[src/rtl/pacman_motion_ctrl.sv]
// Pac-Man movement register stage: buffers a direction request and, once per
// move_tick, steps the sprite along the cell grid. Turns happen only at cell centres.
module pacman_motion_ctrl #(
  parameter int X_ORG     = 150,
  parameter int Y_ORG     = 34,
  parameter int CELL      = 60,
  parameter int STEP      = 2,
  parameter int GRID_N    = 8,
  parameter int START_COL = 1,
  parameter int START_ROW = 1
) (
  input  logic       clk,
  input  logic       reset,
  input  logic       move_tick,
  input  logic [3:0] btn_req,
  input  logic [3:0] legal_moves,
  output logic [9:0] xpos,
  output logic [9:0] ypos,
  output logic [2:0] cell_col,
  output logic [2:0] cell_row,
  output logic [3:0] current_direction,
  output logic       moving,
  output logic       at_center
);

  typedef enum logic {IDLE, MOVE} state_e;

  localparam logic [5:0] CellW = 6'(CELL);
  localparam logic [5:0] StepW = 6'(STEP);
  localparam logic [2:0] LastW = 3'(GRID_N - 1);

  state_e     state_q, state_d;
  logic [2:0] col_q, col_d, row_q, row_d;
  logic [5:0] xoff_q, xoff_d, yoff_q, yoff_d;
  logic [3:0] dir_q, dir_d, pend_q, pend_d;

  logic [3:0] step_dir;
  logic [3:0] in_grid;
  logic       centre;
  logic       req_onehot;
  logic       pend_legal, dir_legal;

  always_ff @(posedge clk) begin
    if (reset) begin
      state_q <= IDLE;
      col_q   <= 3'(START_COL);
      row_q   <= 3'(START_ROW);
      xoff_q  <= '0;
      yoff_q  <= '0;
      dir_q   <= '0;
      pend_q  <= '0;
    end else begin
      state_q <= state_d;
      col_q   <= col_d;
      row_q   <= row_d;
      xoff_q  <= xoff_d;
      yoff_q  <= yoff_d;
      dir_q   <= dir_d;
      pend_q  <= pend_d;
    end
  end

  // Exits that would leave the grid are masked out regardless of legal_moves.
  assign in_grid    = {col_q != '0, col_q != LastW, row_q != '0, row_q != LastW};
  assign centre     = (xoff_q == '0) && (yoff_q == '0);
  assign req_onehot = (btn_req != '0) && ((btn_req & (btn_req - 4'd1)) == '0);
  assign pend_legal = |(pend_q & legal_moves & in_grid);
  assign dir_legal  = |(dir_q & legal_moves & in_grid);

  always_comb begin
    state_d  = state_q;
    dir_d    = dir_q;
    pend_d   = pend_q;
    step_dir = '0;
    col_d    = col_q;
    row_d    = row_q;
    xoff_d   = xoff_q;
    yoff_d   = yoff_q;

    if (move_tick) begin
      if (centre) begin
        if (pend_q != '0 && pend_legal) begin
          dir_d    = pend_q;
          pend_d   = '0;
          step_dir = pend_q;
          state_d  = MOVE;
        end else if (dir_q != '0 && dir_legal) begin
          step_dir = dir_q;
          state_d  = MOVE;
        end else begin
          state_d  = IDLE;
        end
      end else begin
        state_d = MOVE;
        if (pend_q == {dir_q[2], dir_q[3], dir_q[0], dir_q[1]}) begin
          dir_d    = pend_q;
          pend_d   = '0;
          step_dir = pend_q;
        end else begin
          step_dir = dir_q;
        end
      end
    end

    // A request on the tick cycle overrides the clear so it is used next tick.
    if (req_onehot) pend_d = btn_req;

    case (step_dir)
      4'b0100: begin
        if (xoff_q + StepW == CellW) begin
          col_d  = col_q + 3'd1;
          xoff_d = '0;
        end else xoff_d = xoff_q + StepW;
      end
      4'b1000: begin
        if (xoff_q == '0) begin
          col_d  = col_q - 3'd1;
          xoff_d = CellW - StepW;
        end else xoff_d = xoff_q - StepW;
      end
      4'b0001: begin
        if (yoff_q + StepW == CellW) begin
          row_d  = row_q + 3'd1;
          yoff_d = '0;
        end else yoff_d = yoff_q + StepW;
      end
      4'b0010: begin
        if (yoff_q == '0) begin
          row_d  = row_q - 3'd1;
          yoff_d = CellW - StepW;
        end else yoff_d = yoff_q - StepW;
      end
      default: ;
    endcase
  end

  always_comb begin
    xpos              = 10'(X_ORG) + 10'(col_q) * 10'(CELL) + 10'(xoff_q);
    ypos              = 10'(Y_ORG) + 10'(row_q) * 10'(CELL) + 10'(yoff_q);
    cell_col          = col_q;
    cell_row          = row_q;
    current_direction = dir_q;
    moving            = (state_q == MOVE);
    at_center         = centre;
  end

endmodule
[config.mk]
export PLATFORM = ihp-sg13g2
export DESIGN_NAME = pacman_motion_ctrl
export DESIGN_NICKNAME = d
export VERILOG_FILES = /design/src/rtl/pacman_motion_ctrl.sv
export SDC_FILE = /design/constraint.sdc
export NUM_CORES = 1
export LEC_CHECK = 0
export ABC_AREA = 1
export BUFFER_PORTS_ARGS = -buffer_cell sg13g2_buf_2
export CAP_MARGIN = 20
export CORE_UTILIZATION = 45
export CTS_BUF_LIST = sg13g2_buf_8 sg13g2_buf_16
export DETAILED_ROUTE_END_ITERATION = 6
export HOLD_SLACK_MARGIN = 0.12
export PLACE_DENSITY = 0.61
export SYNTH_ARGS = -nofsm -noshare
export SYNTH_HDL_FRONTEND = slang
export SYNTH_SLANG_ARGS = --single-unit
[constraint.sdc]
create_clock -name clk -period 2.26 [get_ports clk]
set_input_delay 0.113 -clock clk [delete_from_list [all_inputs] [get_ports clk]]
set_output_delay 0.113 -clock clk [all_outputs]
set_load 0.005 [all_outputs]
==> Word-level counts from Yosys, hierarchy flattened <==
Cells that the tools add are included.
Widths: inputs -> output; s select.
{ "word_totals": {"ff_bits": 27, "latchBits": 0, "mem_bits_rw": 0, "rom_bits": 0, "in_bits": 11, "output_inout_bits": 32, "wordCells": 91, "memories": 0} }
{ "op_classes": {"add_sub_neg": 13, "mul": 2, "div_mod_pow": 0, "order_cmp": 0, "n_eq_ne": 15, "shifts": 0, "mux": 27, "n_bitwise": 5, "reduce_logical": 22} }
{ "op_table": {"columns": ["op", "count"], "rows": [
  ["$mux 4", 12],
  ["$mux 6", 4],
  ["$pmux 6 s2", 2],
  ["$add 10x6->10", 2],
  ["$and 4x4->4", 5],
  ["$mul 3x4->7 const B", 2],
  ["$add 6x2->6 const B", 2],
  ["$eq 6x6->1 const B", 2],
  ["$logic_not 6->1", 2],
  ["$mux 3", 4],
  ["$pmux 3 s2", 2],
  ["$reduce_bool 4->1", 3],
  ["$sub 6x2->6 const B", 2],
  ["$add 6x9->10 const A", 1],
  ["$add 8x9->10 const A", 1],
  ["$reduce_and 3->1", 3],
  ["$reduce_bool 3->1", 3],
  ["$ne 2x2->1 const B", 4],
  ["$reduce_or 4->1", 2],
  ["$add 3x1->3 const B", 2],
  ["$ne 3x3->1 const B", 2],
  ["$reduce_bool 2->1", 3],
  ["$sub 3x1->3 const B", 2],
  ["$eq 4x1->1 const B", 1],
  ["11 further kinds", 16]
]} }

==> Depth between registers and ports, before layout <==
Gate-level depths: netlist of the first run.
{ "depth": {"word_depth": 11, "ltp_mapped": 16, "depth_no_buf": 16} }

==> Worst setup path after synthesis of the first run <==
Ideal clock, no wire load.
{ "synth_path": {"path_kind": "reg-to-reg", "start": "register col_q[0], in the netlist cell_col[0]", "end": "register row_q[2], in the netlist cell_row[2]", "setup_time_ns": 0.119, "t_arrival_ns": 1.480, "t_required_ns": 2.141, "setup_slack_ns": 0.661, "stages_incl_launch_ff": 16, "n_path_buf": 0, "period_less_slack_ns": 1.599, "path_cell_list": "dfrbpq_1 nand2_1 nor2_1 nor2_1 nor2_1 nand2_1 nor2_2 nand2_1 nand3_1 nand2_1 nor2_1 nand2_2 o21ai_1 nand2_1 nand2_1 nor2b_2"} }
{ "synth_between": {"elab_chain_len": 11, "word_cells_on_any_way": 19, "classes_between": "5 x eq/ne; 5 x mux; 2 x bitwise; 7 x reduce/logical"} }
{ "synth_rtl": {"columns": ["element", "line_no", "text"], "rows": [
  ["from (decl)", "33", "logic [2:0] col_q, col_d, row_q, row_d;"],
  ["from (signal assigned)", "46", "col_q <= 3'(START_COL);"],
  ["from (signal assigned)", "54", "col_q <= col_d;"],
  ["$ne 3x3->1 / $reduce_bool 3->1 (equally long branches)", "64", "assign in_grid = {col_q != '0, col_q != LastW, row_q != '0, row_q != LastW};"],
  ["$and 4x4->4", "68", "assign dir_legal = |(dir_q & legal_moves & in_grid);"],
  ["$reduce_or 4->1", "68", null],
  ["$logic_and 1x1->1", "87", "end else if (dir_q != '0 && dir_legal) begin"],
  ["$mux 4", "87", null],
  ["$mux 4 (*)", "82", "if (pend_q != '0 && pend_legal) begin"],
  ["$mux 4 (*)", "81", "if (centre) begin"],
  ["$mux 4 (*)", "80", "if (move_tick) begin"],
  ["$eq 4x1->1 / $eq 4x2->1 (equally long branches)", "108", "case (step_dir)"],
  ["$ne 2x2->1 (no line) / $reduce_bool 2->1 (equally long branches)", null, null],
  ["$reduce_and 3->1 (no line)", null, null],
  ["to (signal assigned)", "47", "row_q <= 3'(START_ROW);"],
  ["to (signal assigned)", "55", "row_q <= row_d;"],
  ["to (decl)", "33", null]
]} }
Every way passes the cells marked *; elsewhere a longest branch is shown, timed or not.
A chain may end at the register's enable or synchronous reset.

==> Worst setup path in the final report of the first run <==
{ "layout_path": {"start": "register yoff_q[3]", "end": "register yoff_q[2]"} }
{ "layout_between": {"elab_chain_len": 6, "word_cells_on_any_way": 12, "classes_between": "1 x add/sub; 3 x eq/ne; 5 x mux; 3 x reduce/logical"} }
{ "layout_rtl": {"columns": ["element", "line_no", "text"], "rows": [
  ["from (decl)", "34", "logic [5:0] xoff_q, xoff_d, yoff_q, yoff_d;"],
  ["from (signal assigned)", "57", "yoff_q <= yoff_d;"],
  ["parallel branches: the longest is 6 deep, another holds $add 6x2->6", null, null]
]} }
Parallel ways; which one is timed is not known.

==> results of run 1 <==
-- state kept, by name, summed over array words and instances (netlist names) --
register           flops
current_direction      4
moving                 1
cell_col               3
xoff_q                 5
yoff_q                 5
pend_q                 4
cell_row               3
-- cells in the final DEF, fill, tap and decap left out --
master	instances
nor4_1	3
inv_2	3
buf_2	40
buf_8	5
a21oi_2	2
a221oi_1	6
nor3_1	3
and2_1	2
nor2b_1	8
nand4_1	3
tielo	2
a21oi_1	32
nand2_1	67
nand2_2	8
a22oi_1	1
inv_1	39
nor2_1	52
nor2_2	9
o21ai_1	22
xor2_1	11
nor3_2	2
nor2b_2	2
nand2b_2	1
dfrbpq_1	25
nand2b_1	16
nand3_1	25
xnor2_1	29
tiehi	25
buf_1	7
-- path summary, 6_finish.rpt --
check	from	endpoint
setup / recovery	yoff_q[3]	yoff_q[2]
hold reg to reg	yoff_q[1]	yoff_q[1]
hold / removal	reset	pend_q[2]
setup reg to reg	yoff_q[3]	yoff_q[2]
-- area by class of cell --
| class | instances | area share |
|---|---|---|
| multi-input cells | 304 | 0.568 |
| flip-flops and latches | 25 | 0.242 |
| clock inverters | 3 | 0.00323 |
| repair buffers | 47 | 0.0817 |
| tie cells | 27 | 0.0387 |
| clock buffers | 5 | 0.0233 |
| inverters | 39 | 0.0430 |
-- power groups by stage --
stage	clock network, mW	logic, mW	registers [mW]
floorplan	0	1.14	0.824
global placement	0	1.64	0.843
detailed placement	0	1.65	0.844
CTS	0.294	1.66	0.838
global route	0.314	1.85	0.853
finish	0.287	1.64	0.838
-- critical path: stages (launching register included) --
cell and delay, ns:
dfrbpq_1 0.23, inv_1 0.13, nand4_1 0.22, inv_2 0.08
nand2_2 0.12, nor2_2 0.12, nand2_1 0.07, nor2b_2 0.10
nor2b_1 0.07, nor2_2 0.06, nand2_2 0.05, buf_1 0.18
nand2b_1 0.17, a21oi_2 0.08, nand2b_1 0.06, a21oi_1 0.07
-- kinds of logic (layout without fill, tap and decap cells) --
group	Yosys count	in the layout	synth area share
simple gates	201	201	0.383
flops	25	25	0.280
compound gates	63	63	0.141
other cells	2	27	0.00332
buf+inv	45	94	0.0598
xor+xnor	40	40	0.133
-- through the flow --
| step | cell area, µm² | worst slack, ns |
|---|---|---|
| 6_report | 5060 | 0.319 |
| 5_1_grt | 5060 | 0.0275 |
| 4_1_cts | 5060 | 0.249 |
| 3_5_place_dp | 4920 | 0.266 |
| 3_3_place_gp | 4920 | 0.248 |
| 2_1_floorplan | 4550 | 0.661 |
-- metal layers --
| layer | GRT usage | up-vias | part of all wire |
|---|---|---|---|
| Metal4 | 0 | 2 | 0.023 |
| Metal1 | - | 1355 | - |
| Metal2 | 0.181 | 1057 | 0.57 |
| Metal3 | 0.101 | 57 | 0.40 |
| Metal5 | 0 | - | 0.0026 |
-- repair_timing --
| item | 4_1_cts | 5_1_grt |
|---|---|---|
| endpoints found under the setup margin | 0 | 2 |
| resized for setup | 0 | 1 |
| hold buffers | 0 | 0 |
==> metrics.md, run 1 <==
| Metric | Value |
|---|---|
| Status | `completed` |
| Max Root-Sink Buffers | `2` |
| Total grt overflow | `0` |
| Placed cells | `442` |
| Power per cell area | `546 nW/µm²` |
| Metal3 wire length | `3.44 mm` |
| Comb pwr share | `0.592` |
| Initial core utilization | `0.472` |
| Leakage Power | `272 nW` |
| Initial antenna violation count | `0` |
| Final hold vios | `0` |
| Synthesized cell area | `4370 µm²` |
| Total GRT Usage | `0.0682` |
| First-iteration detailed-routing DRC count | `180` |
| Antenna cells | `0` |
| Max H-tree Level | `2` |
| Worst slew margin relative to its limit | `0.896` |
| Drt pass-1 iters | `4` |
| Crit path time final | `1.94 ns` |
| Core Area | `9250 µm²` |
| Die H | `134 µm` |
| Net switching power | `1.14 mW` |
| Drt drc | `0` |
| Synth area leaders | `dfrbpq_1 (28%), nand2_1 (11%), xnor2_1 (9.6%)` |
| Max-fanout violation count | `0` |
| Largest net degree at the start of global routing | `9` |
| Routability congestion estimate | `0.501` |
| Later-pin clock latency in the skew report | `0.14 ns` |
| Cell Count, Final, Fillers Out | `450` |
| Most frequent cell after synthesis | `nand2_1` |
| Slew Limit Fails | `0` |
| Post-synth top area share | `0.280` |
| CTS root buf | `buf_8` |
| FF-to-FF path depth | `15` |
| Register area | `1220 µm²` |
| Synthesized area per cell | `11.6 µm²` |
| Post-CTS setup buffer count | `0` |
| Max VDD drop | `4460 µV` |
| Footprint of the multi-input gates | `2870 µm²` |
| Internal | `1.62 mW` |
| Clock share of power | `0.104` |
| Nets | `460` |
| DR vias | `2471` |
| Die Area | `17800 µm²` |
| Synth-to-Final Area Change | `15.8%` |
| Vias in the first global route | `2478` |
| I/O pin total | `43` |
| Worst hold margin | `0.148 ns` |
| N_taps | `0` |
| TNS Setup | `0 ns` |
| Filler Cell Count | `599` |
| R2R Setup Slk | `0.32 ns` |
| CTS Buf Count | `5` |
| Max Clock Skew | `0.00391 ns` |
| CP Capture Type | `flop` |
| Final period utilization | `0.859` |
| Primary FF master, synth | `dfrbpq_1` |
| Final core area utilization | `0.547` |
| Synth top cells by count | `nand2_1 (68), nor2_1 (52), inv_1 (36)` |
| Worst-path clk slew | `0.03 ns` |
| Post-DRT Antenna Nets | `0` |
| Routed WL | `8.52 mm` |
| Synth cell types | `27` |
| TritonCTS clock tree | `built` |
| Area leader, netlist | `dfrbpq_1` |
| Wire length on Metal4 | `199 µm` |
| Fmax | `515 MHz` |
| FP Rows | `25` |
| Power Total | `2.76 mW` |
| Sequential share of the synthesized area | `0.280` |
| Crit path DAT | `1.96 ns` |
| Port Buf Inserts | `40` |
| Worst min path class | `in -> reg` |
| Die W | `134 µm` |
| Sequential power share | `0.304` |
| Max Cap Viol | `0` |
| WS Path Type | `reg -> reg` |
| Switching part of the total | `0.412` |
| CTS sink count | `25` |
| Vias per std cell | `5.49` |
| Least-Margin Pin Slew | `0.261 ns` |
| Share of cells above drive strength 1 | `0.160` |
| Crit path required time | `2.28 ns` |
| Critical Path Start Type | `flop` |
| RSZ-0062 raised after global routing | `no` |
| First-pass GRT wire length | `14.2 mm` |
| Wl on Metal2 | `4.85 mm` |
| Post-Syn Instances | `376` |
| #FFs+latches synth | `25` |
| Crit-path max FO | `8` |
| Final setup fails | `0` |
| Hold path cells | `2` |
| HPWL Detailed | `7.09 mm` |
| Avg WL per Cell | `18.9 µm` |
| Yosys warns | `1` |
(Power assumes the default switching activity.)
==> run 2: changes to the inputs <==
- BUFFER_PORTS_ARGS: -buffer_cell sg13g2_buf_2 -> -buffer_cell sg13g2_buf_4
==> metrics.md, run 2 (synthesized netlist as in run 1, its figures left out) <==
| Metric | Value |
|---|---|
| Worst min path class | `in -> reg (unchanged)` |
| Area after DPL | `5140 µm² (was 4920 µm²)` |
| Crit path required time | `2.28 ns (about the same)` |
| Nets | `461 (was 460)` |
| Routed WL | `8.61 mm (was 8.52 mm)` |
| Crit path DAT | `2.00 ns (was 1.96 ns)` |
| Post-DRT Antenna Nets | `0 (unchanged)` |
| Register area | `1220 µm² (unchanged)` |
| Share of cells above drive strength 1 | `0.160 (about the same)` |
| Initial core utilization | `0.472 (unchanged)` |
| Status | `completed (unchanged)` |
| Slowest library cell on the worst path | `dfrbpq_1 (unchanged)` |
| Max Cap Viol | `0 (unchanged)` |
| Power per cell area | `555 nW/µm² (was 546 nW/µm²)` |
| Die W | `134 µm (unchanged)` |
| Largest net degree at the start of global routing | `9 (unchanged)` |
| Setup WS post-layout | `0.280 ns (was 0.319 ns)` |
| Port Buf Inserts | `40 (unchanged)` |
| Final core area utilization | `0.572 (was 0.547)` |
| I/O pin total | `43 (unchanged)` |
| CP Capture Type | `flop (unchanged)` |
| Metal3 wire length | `3.46 mm (was 3.44 mm)` |
| Filler Cell Count | `573 (was 599)` |
| Routability congestion estimate | `0.496 (was 0.501)` |
| Crit-path max FO | `8 (unchanged)` |
| Final setup fails | `0 (unchanged)` |
| CTS sink count | `25 (unchanged)` |
| Fmax | `505 MHz (was 515 MHz)` |
| DR vias | `2436 (was 2471)` |
| Avg WL per Cell | `19.1 µm (was 18.9 µm)` |
| Vias per std cell | `5.40 (was 5.49)` |
| WS Path Type | `reg -> reg (unchanged)` |
| Max layer used | `Metal4 (was Metal5)` |
| Commonest non-fill, non-tap cell in the layout | `nand2_1 (unchanged)` |
| Drt drc | `0 (unchanged)` |
| Synth-to-Final Area Change | `21.1% (was 15.8%)` |
| Final period utilization | `0.876 (was 0.859)` |
| RSZ-0062 raised after global routing | `no (unchanged)` |
| Die Area | `17800 µm² (unchanged)` |
| Design area | `5290 µm² (was 5060 µm²)` |
| Max VDD drop | `7490 µV (was 4460 µV)` |
| Footprint of the multi-input gates | `2870 µm² (unchanged)` |
| Post-CTS setup buffer count | `0 (unchanged)` |
| Core Area | `9250 µm² (unchanged)` |
| Slew Limit Fails | `0 (unchanged)` |
| CP top delay family | `simple AND/OR/NAND/NOR gates (unchanged)` |
| Crit path buffers/inverters | `3 (unchanged)` |
| Wire length on Metal4 | `220 µm (was 199 µm)` |
| First-iteration detailed-routing DRC count | `128 (was 180)` |
| Critical Path Start Type | `flop (unchanged)` |
| CP peak stage delay | `0.23 ns (about the same)` |
| Total GRT Usage | `0.0683 (was 0.0682)` |
| Max H-tree Level | `2 (unchanged)` |
| CTS root buf | `buf_8 (unchanged)` |
| Max-fanout violation count | `0 (unchanged)` |
| FP Rows | `25 (unchanged)` |
| Drt pass-1 iters | `4 (unchanged)` |
| TNS Setup | `0 ns (unchanged)` |
| CTS Buf Count | `5 (unchanged)` |
| Vias in the first global route | `2395 (was 2478)` |
| Later-pin clock latency in the skew report | `0.14 ns (about the same)` |
| Leakage Power | `265 nW (was 272 nW)` |
| Die H | `134 µm (unchanged)` |
| Initial antenna violation count | `0 (unchanged)` |
| Power Total | `2.94 mW (was 2.76 mW)` |
| N_taps | `0 (unchanged)` |
| TritonCTS clock tree | `built (unchanged)` |
| CP Cell Sequence | `inv_1 > nand4_1 > inv_2 > nand2_2 > nor2_2 > nand2_1 > nor2b_1 > nor2_1 > nor2_2 > nand2_2 > buf_1 > nand2b_1 > a21oi_2 > nand2b_1 > a21oi_1 (was inv_1 > nand4_1 > inv_2 > nand2_2 > nor2_2 > nand2_1 > nor2b_2 > nor2b_1 > nor2_2 > nand2_2 > buf_1 > nand2b_1 > a21oi_2 > nand2b_1 > a21oi_1)` |
| Crit path time final | `1.98 ns (was 1.94 ns)` |
| Least-Margin Pin Slew | `0.274 ns (was 0.261 ns)` |
| Most frequent cells in the layout | `nand2_1 (67), nor2_1 (52), buf_4 (40) (was nand2_1 (67), nor2_1 (52), buf_2 (40))` |
| Top flop regs | `xoff_q: 5 flops, yoff_q: 5 flops (unchanged)` |
| Max Clock Skew | `0.00171 ns (was 0.00391 ns)` |
| HPWL Detailed | `7.14 mm (was 7.09 mm)` |
| First-pass GRT wire length | `14.0 mm (was 14.2 mm)` |
| Total grt overflow | `0 (unchanged)` |
| Worst slew margin relative to its limit | `0.891 (was 0.896)` |
| Max Root-Sink Buffers | `2 (unchanged)` |
| Setup WS pre-CTS | `0.228 ns (was 0.266 ns)` |
| Worst-path clk slew | `0.03 ns (about the same)` |
| Wl on Metal2 | `4.93 mm (was 4.85 mm)` |
| Antenna cells | `0 (unchanged)` |
| Final hold vios | `0 (unchanged)` |
[run 2: cell count changes in the layout (fill, tap and decap cells not counted), sizes merged]
cell         delta
dlygate4sd3     +1
[run 2: final cells by class]
type                            instances  share of cell area
Multi-Input combinational cell        304               0.543
Timing Repair Buffer                   48               0.122
Inverter                               39              0.0411
Clock buffer                            5              0.0223
Tie cell                               27              0.0370
Sequential cell                        25               0.231
Clock inverter                          3             0.00308
[run 2: power by group]
group          internal [mW]  switching [mW]
Clock                  0.167           0.114
Combinational          0.867           0.946
Sequential             0.748          0.0972
Total                   1.78            1.16
[run 2: final timing paths]
path | from | to | slack (ns) | cells past startpoint
worst max-delay path | yoff_q[3] | yoff_q[2] | 0.28 | 15
worst max register to register | yoff_q[3] | yoff_q[2] | 0.28 | 15
worst min register to register | yoff_q[2] | yoff_q[2] | 0.34 | 2
worst min-delay path | btn_req[3] | pend_q[3] | 0.16 | 3
[run 2: layer usage]
layer / up-vias / global-route usage
Metal5: - / 0
Metal4: 0 / 0
Metal3: 25 / 0.100
Metal2: 1054 / 0.183
Metal1: 1357 / -
[run 2: timing repair]
item                                   CTS  global route
setup endpoints to repair                0             1
hold buffers                             1             0
gates resized for setup                  0             1
endpoints found under the hold margin    2             0
[run 2: metrics by stage]
stage               hold slack [ns]  std cells
CTS                           0.155        451
floorplan                     0.231        401
global placement              0.268        442
global route                  0.159        451
finish                        0.163        451
detailed placement            0.264        442
[run 2: worst register-to-register path: stages (launching register included)]
cell	delay [ns]
dfrbpq_1	0.23
inv_1	0.13
nand4_1	0.23
inv_2	0.08
nand2_2	0.12
nor2_2	0.13
nand2_1	0.09
nor2b_1	0.09
nor2_1	0.08
nor2_2	0.06
nand2_2	0.04
buf_1	0.18
nand2b_1	0.19
a21oi_2	0.09
nand2b_1	0.06
a21oi_1	0.07
==> run 3: changes to the inputs <==
- CELL_PAD_IN_SITES_DETAIL_PLACEMENT: not set -> 0
- CELL_PAD_IN_SITES_GLOBAL_PLACEMENT: not set -> 1
- CORE_UTILIZATION: 45 -> 44
- PLACE_DENSITY: 0.61 -> 0.79
==> metrics.md, run 3 (synthesized netlist as in run 1, its figures left out) <==
| Metric | Value |
|---|---|
| Crit path DAT | `2.00 ns (about the same)` |
| Comb pwr share | `0.616 (was 0.617)` |
| Max VDD drop | `11600 µV (was 7490 µV)` |
| RSZ-0062 raised after global routing | `no (unchanged)` |
| Most frequent cells in the layout | `nand2_1 (67), nor2_1 (52), buf_4 (40) (unchanged)` |
| Status | `completed (unchanged)` |
| Worst Hold Path EP | `current_direction[3] (was pend_q[3])` |
| Slowest library cell on the worst path | `o21ai_1 (was dfrbpq_1)` |
| HPWL Detailed | `7.33 mm (was 7.14 mm)` |
| Initial antenna violation count | `0 (unchanged)` |
| Leakage Power | `281 nW (was 265 nW)` |
| Crit path buffers/inverters | `2 (was 3)` |
| I/O pin total | `43 (unchanged)` |
| Max H-tree Level | `2 (unchanged)` |
| Hold path cells | `2 (was 3)` |
| Critical Path Start Type | `flop (unchanged)` |
| Worst-path clk slew | `0.03 ns (about the same)` |
| FP Rows | `25 (unchanged)` |
| Max Root-Sink Buffers | `2 (unchanged)` |
| CP peak stage delay | `0.28 ns (was 0.23 ns)` |
| Switching part of the total | `0.397 (was 0.394)` |
| CTS sink count | `25 (unchanged)` |
| Antenna cells | `0 (unchanged)` |
| RR Endpoint | `xoff_q[5] (was yoff_q[2])` |
| First-iteration detailed-routing DRC count | `116 (was 128)` |
| Sequential power share | `0.285 (was 0.287)` |
| WS Path Type | `reg -> reg (unchanged)` |
| Largest net degree at the start of global routing | `9 (unchanged)` |
| Top flop regs | `xoff_q: 5 flops, yoff_q: 5 flops (unchanged)` |
| Wl on Metal2 | `4.76 mm (was 4.93 mm)` |
| Total GRT Usage | `0.0695 (was 0.0683)` |
| DR vias | `2436 (unchanged)` |
| Least-Margin Pin Slew | `0.273 ns (was 0.274 ns)` |
| Core Area | `9390 µm² (was 9250 µm²)` |
| Die H | `135 µm (was 134 µm)` |
| Crit path required time | `2.29 ns (was 2.28 ns)` |
| Commonest non-fill, non-tap cell in the layout | `nand2_1 (unchanged)` |
| Drt pass-1 iters | `4 (unchanged)` |
| Crit-path max FO | `8 (unchanged)` |
| Total grt overflow | `0 (unchanged)` |
| Final setup fails | `0 (unchanged)` |
| Later-pin clock latency in the skew report | `0.15 ns (was 0.14 ns)` |
| Vias in the first global route | `2522 (was 2395)` |
| R2R Setup Slk | `0.29 ns (was 0.28 ns)` |
| CTS Buf Count | `5 (unchanged)` |
| CP Capture Type | `flop (unchanged)` |
| FF-to-FF path depth | `12 (was 15)` |
| Port Buf Inserts | `40 (unchanged)` |
| Synth-to-Final Area Change | `20.6% (was 21.1%)` |
| Slew Limit Fails | `0 (unchanged)` |
| Avg WL per Cell | `19.7 µm (was 19.1 µm)` |
| Hold path start | `reset (was btn_req[3])` |
| Fmax | `508 MHz (was 505 MHz)` |
| Die Area | `18100 µm² (was 17800 µm²)` |
| Crit path top cell by count | `nand2_2` |
| TritonCTS clock tree | `built (unchanged)` |
| Cts hold-fix bufs | `0 (was 1)` |
| Drt drc | `0 (unchanged)` |
| Reg2Reg Launch Point | `yoff_q[3] (unchanged)` |
| CP top delay family | `simple AND/OR/NAND/NOR gates (unchanged)` |
| Initial core utilization | `0.466 (was 0.472)` |
| Max Clock Skew | `0.00197 ns (was 0.00171 ns)` |
| Post-DRT Antenna Nets | `0 (unchanged)` |
| Max-fanout violation count | `0 (unchanged)` |
| Power Total | `2.95 mW (was 2.94 mW)` |
| Filler Cell Count | `550 (was 573)` |
| Placed cells | `441 (was 442)` |
| Vias per std cell | `5.43 (was 5.40)` |
| Max Cap Viol | `0 (unchanged)` |
| Share of cells above drive strength 1 | `0.160 (about the same)` |
| CTS root buf | `buf_8 (unchanged)` |
| Cell Count, Final, Fillers Out | `449 (was 451)` |
| TNS Setup | `0 ns (unchanged)` |
| Final period utilization | `0.870 (was 0.876)` |
| Worst slew margin relative to its limit | `0.891 (about the same)` |
| Nets | `459 (was 461)` |
| Power per cell area | `560 nW/µm² (was 555 nW/µm²)` |
| Clock share of power | `0.099 (was 0.096)` |
| Routability congestion estimate | `0.485 (was 0.496)` |
| Internal | `1.78 mW (about the same)` |
| Net switching power | `1.17 mW (was 1.16 mW)` |
| Worst min path class | `in -> reg (unchanged)` |
| Routed WL | `8.83 mm (was 8.61 mm)` |
| First-pass GRT wire length | `14.5 mm (was 14.0 mm)` |
| CP Cell Sequence | `inv_1 > nand4_1 > inv_2 > nand2_2 > nand3_1 > nand3_1 > o21ai_1 > nand2_2 > nand2_2 > o21ai_1 > a21oi_1 > nor2_1 (was inv_1 > nand4_1 > inv_2 > nand2_2 > nor2_2 > nand2_1 > nor2b_1 > nor2_1 > nor2_2 > nand2_2 > buf_1 > nand2b_1 > a21oi_2 > nand2b_1 > a21oi_1)` |
| Wire length on Metal4 | `91 µm (was 220 µm)` |
| Crit path time final | `1.97 ns (was 1.98 ns)` |
| N_taps | `0 (unchanged)` |
| Final hold vios | `0 (unchanged)` |
| Die W | `135 µm (was 134 µm)` |
| Metal3 wire length | `3.97 mm (was 3.46 mm)` |
## run 3: power groups by stage
stage | clock network (mW) | logic, mW | registers [mW]
5_1_grt | 0.319 | 2.03 | 0.858
3_5_place_dp | 0 | 1.83 | 0.848
4_1_cts | 0.301 | 1.84 | 0.842
2_1_floorplan | 0 | 1.14 | 0.824
6_report | 0.291 | 1.82 | 0.842
3_3_place_gp | 0 | 1.82 | 0.847
## run 3: cell type report
class	count	area [µm²]	area share
Multi-Input combinational cell	304	2870	0.545
Sequential cell	25	1220	0.232
Timing Repair Buffer	46	624	0.118
Inverter	39	218	0.0413
Tie cell	27	196	0.0372
Clock buffer	5	118	0.0224
Clock inverter	3	16.3	0.00310
## run 3: worst max-delay path by stage
stage           startpoint  depth (start not counted)          end
2_1_floorplan  cell_col[0]                         15  cell_row[2]
3_3_place_gp   cell_col[0]                         17    yoff_q[2]
3_5_place_dp   cell_col[0]                         17  cell_row[2]
4_1_cts        cell_col[0]                         17  cell_row[2]
5_1_grt          yoff_q[3]                         12    xoff_q[5]
6_report         yoff_q[3]                         12    xoff_q[5]
## run 3: what timing repair did
item / 4_1_cts / 5_1_grt
setup buffers: 0 / 0
endpoints found under the setup margin: 0 / 2
resized for setup: 0 / 1
## run 3: through the flow
step	hold slack, ns	setup WS [ns]	area [µm²]	util
6_report	0.125	0.293	5270	0.561
5_1_grt	0.127	0.0291	5270	0.561
4_1_cts	0.125	0.255	5270	0.561
3_5_place_dp	0.278	0.269	5130	0.547
3_3_place_gp	0.283	0.293	5130	0.547
2_1_floorplan	0.231	0.661	4550	-
## run 3: layer usage
layer,GRT usage,vias to the layer above,share of wire
Metal5,0,-,0
Metal2,0.167,1054,0.54
Metal1,-,1355,-
Metal3,0.117,27,0.45
Metal4,0,0,0.010
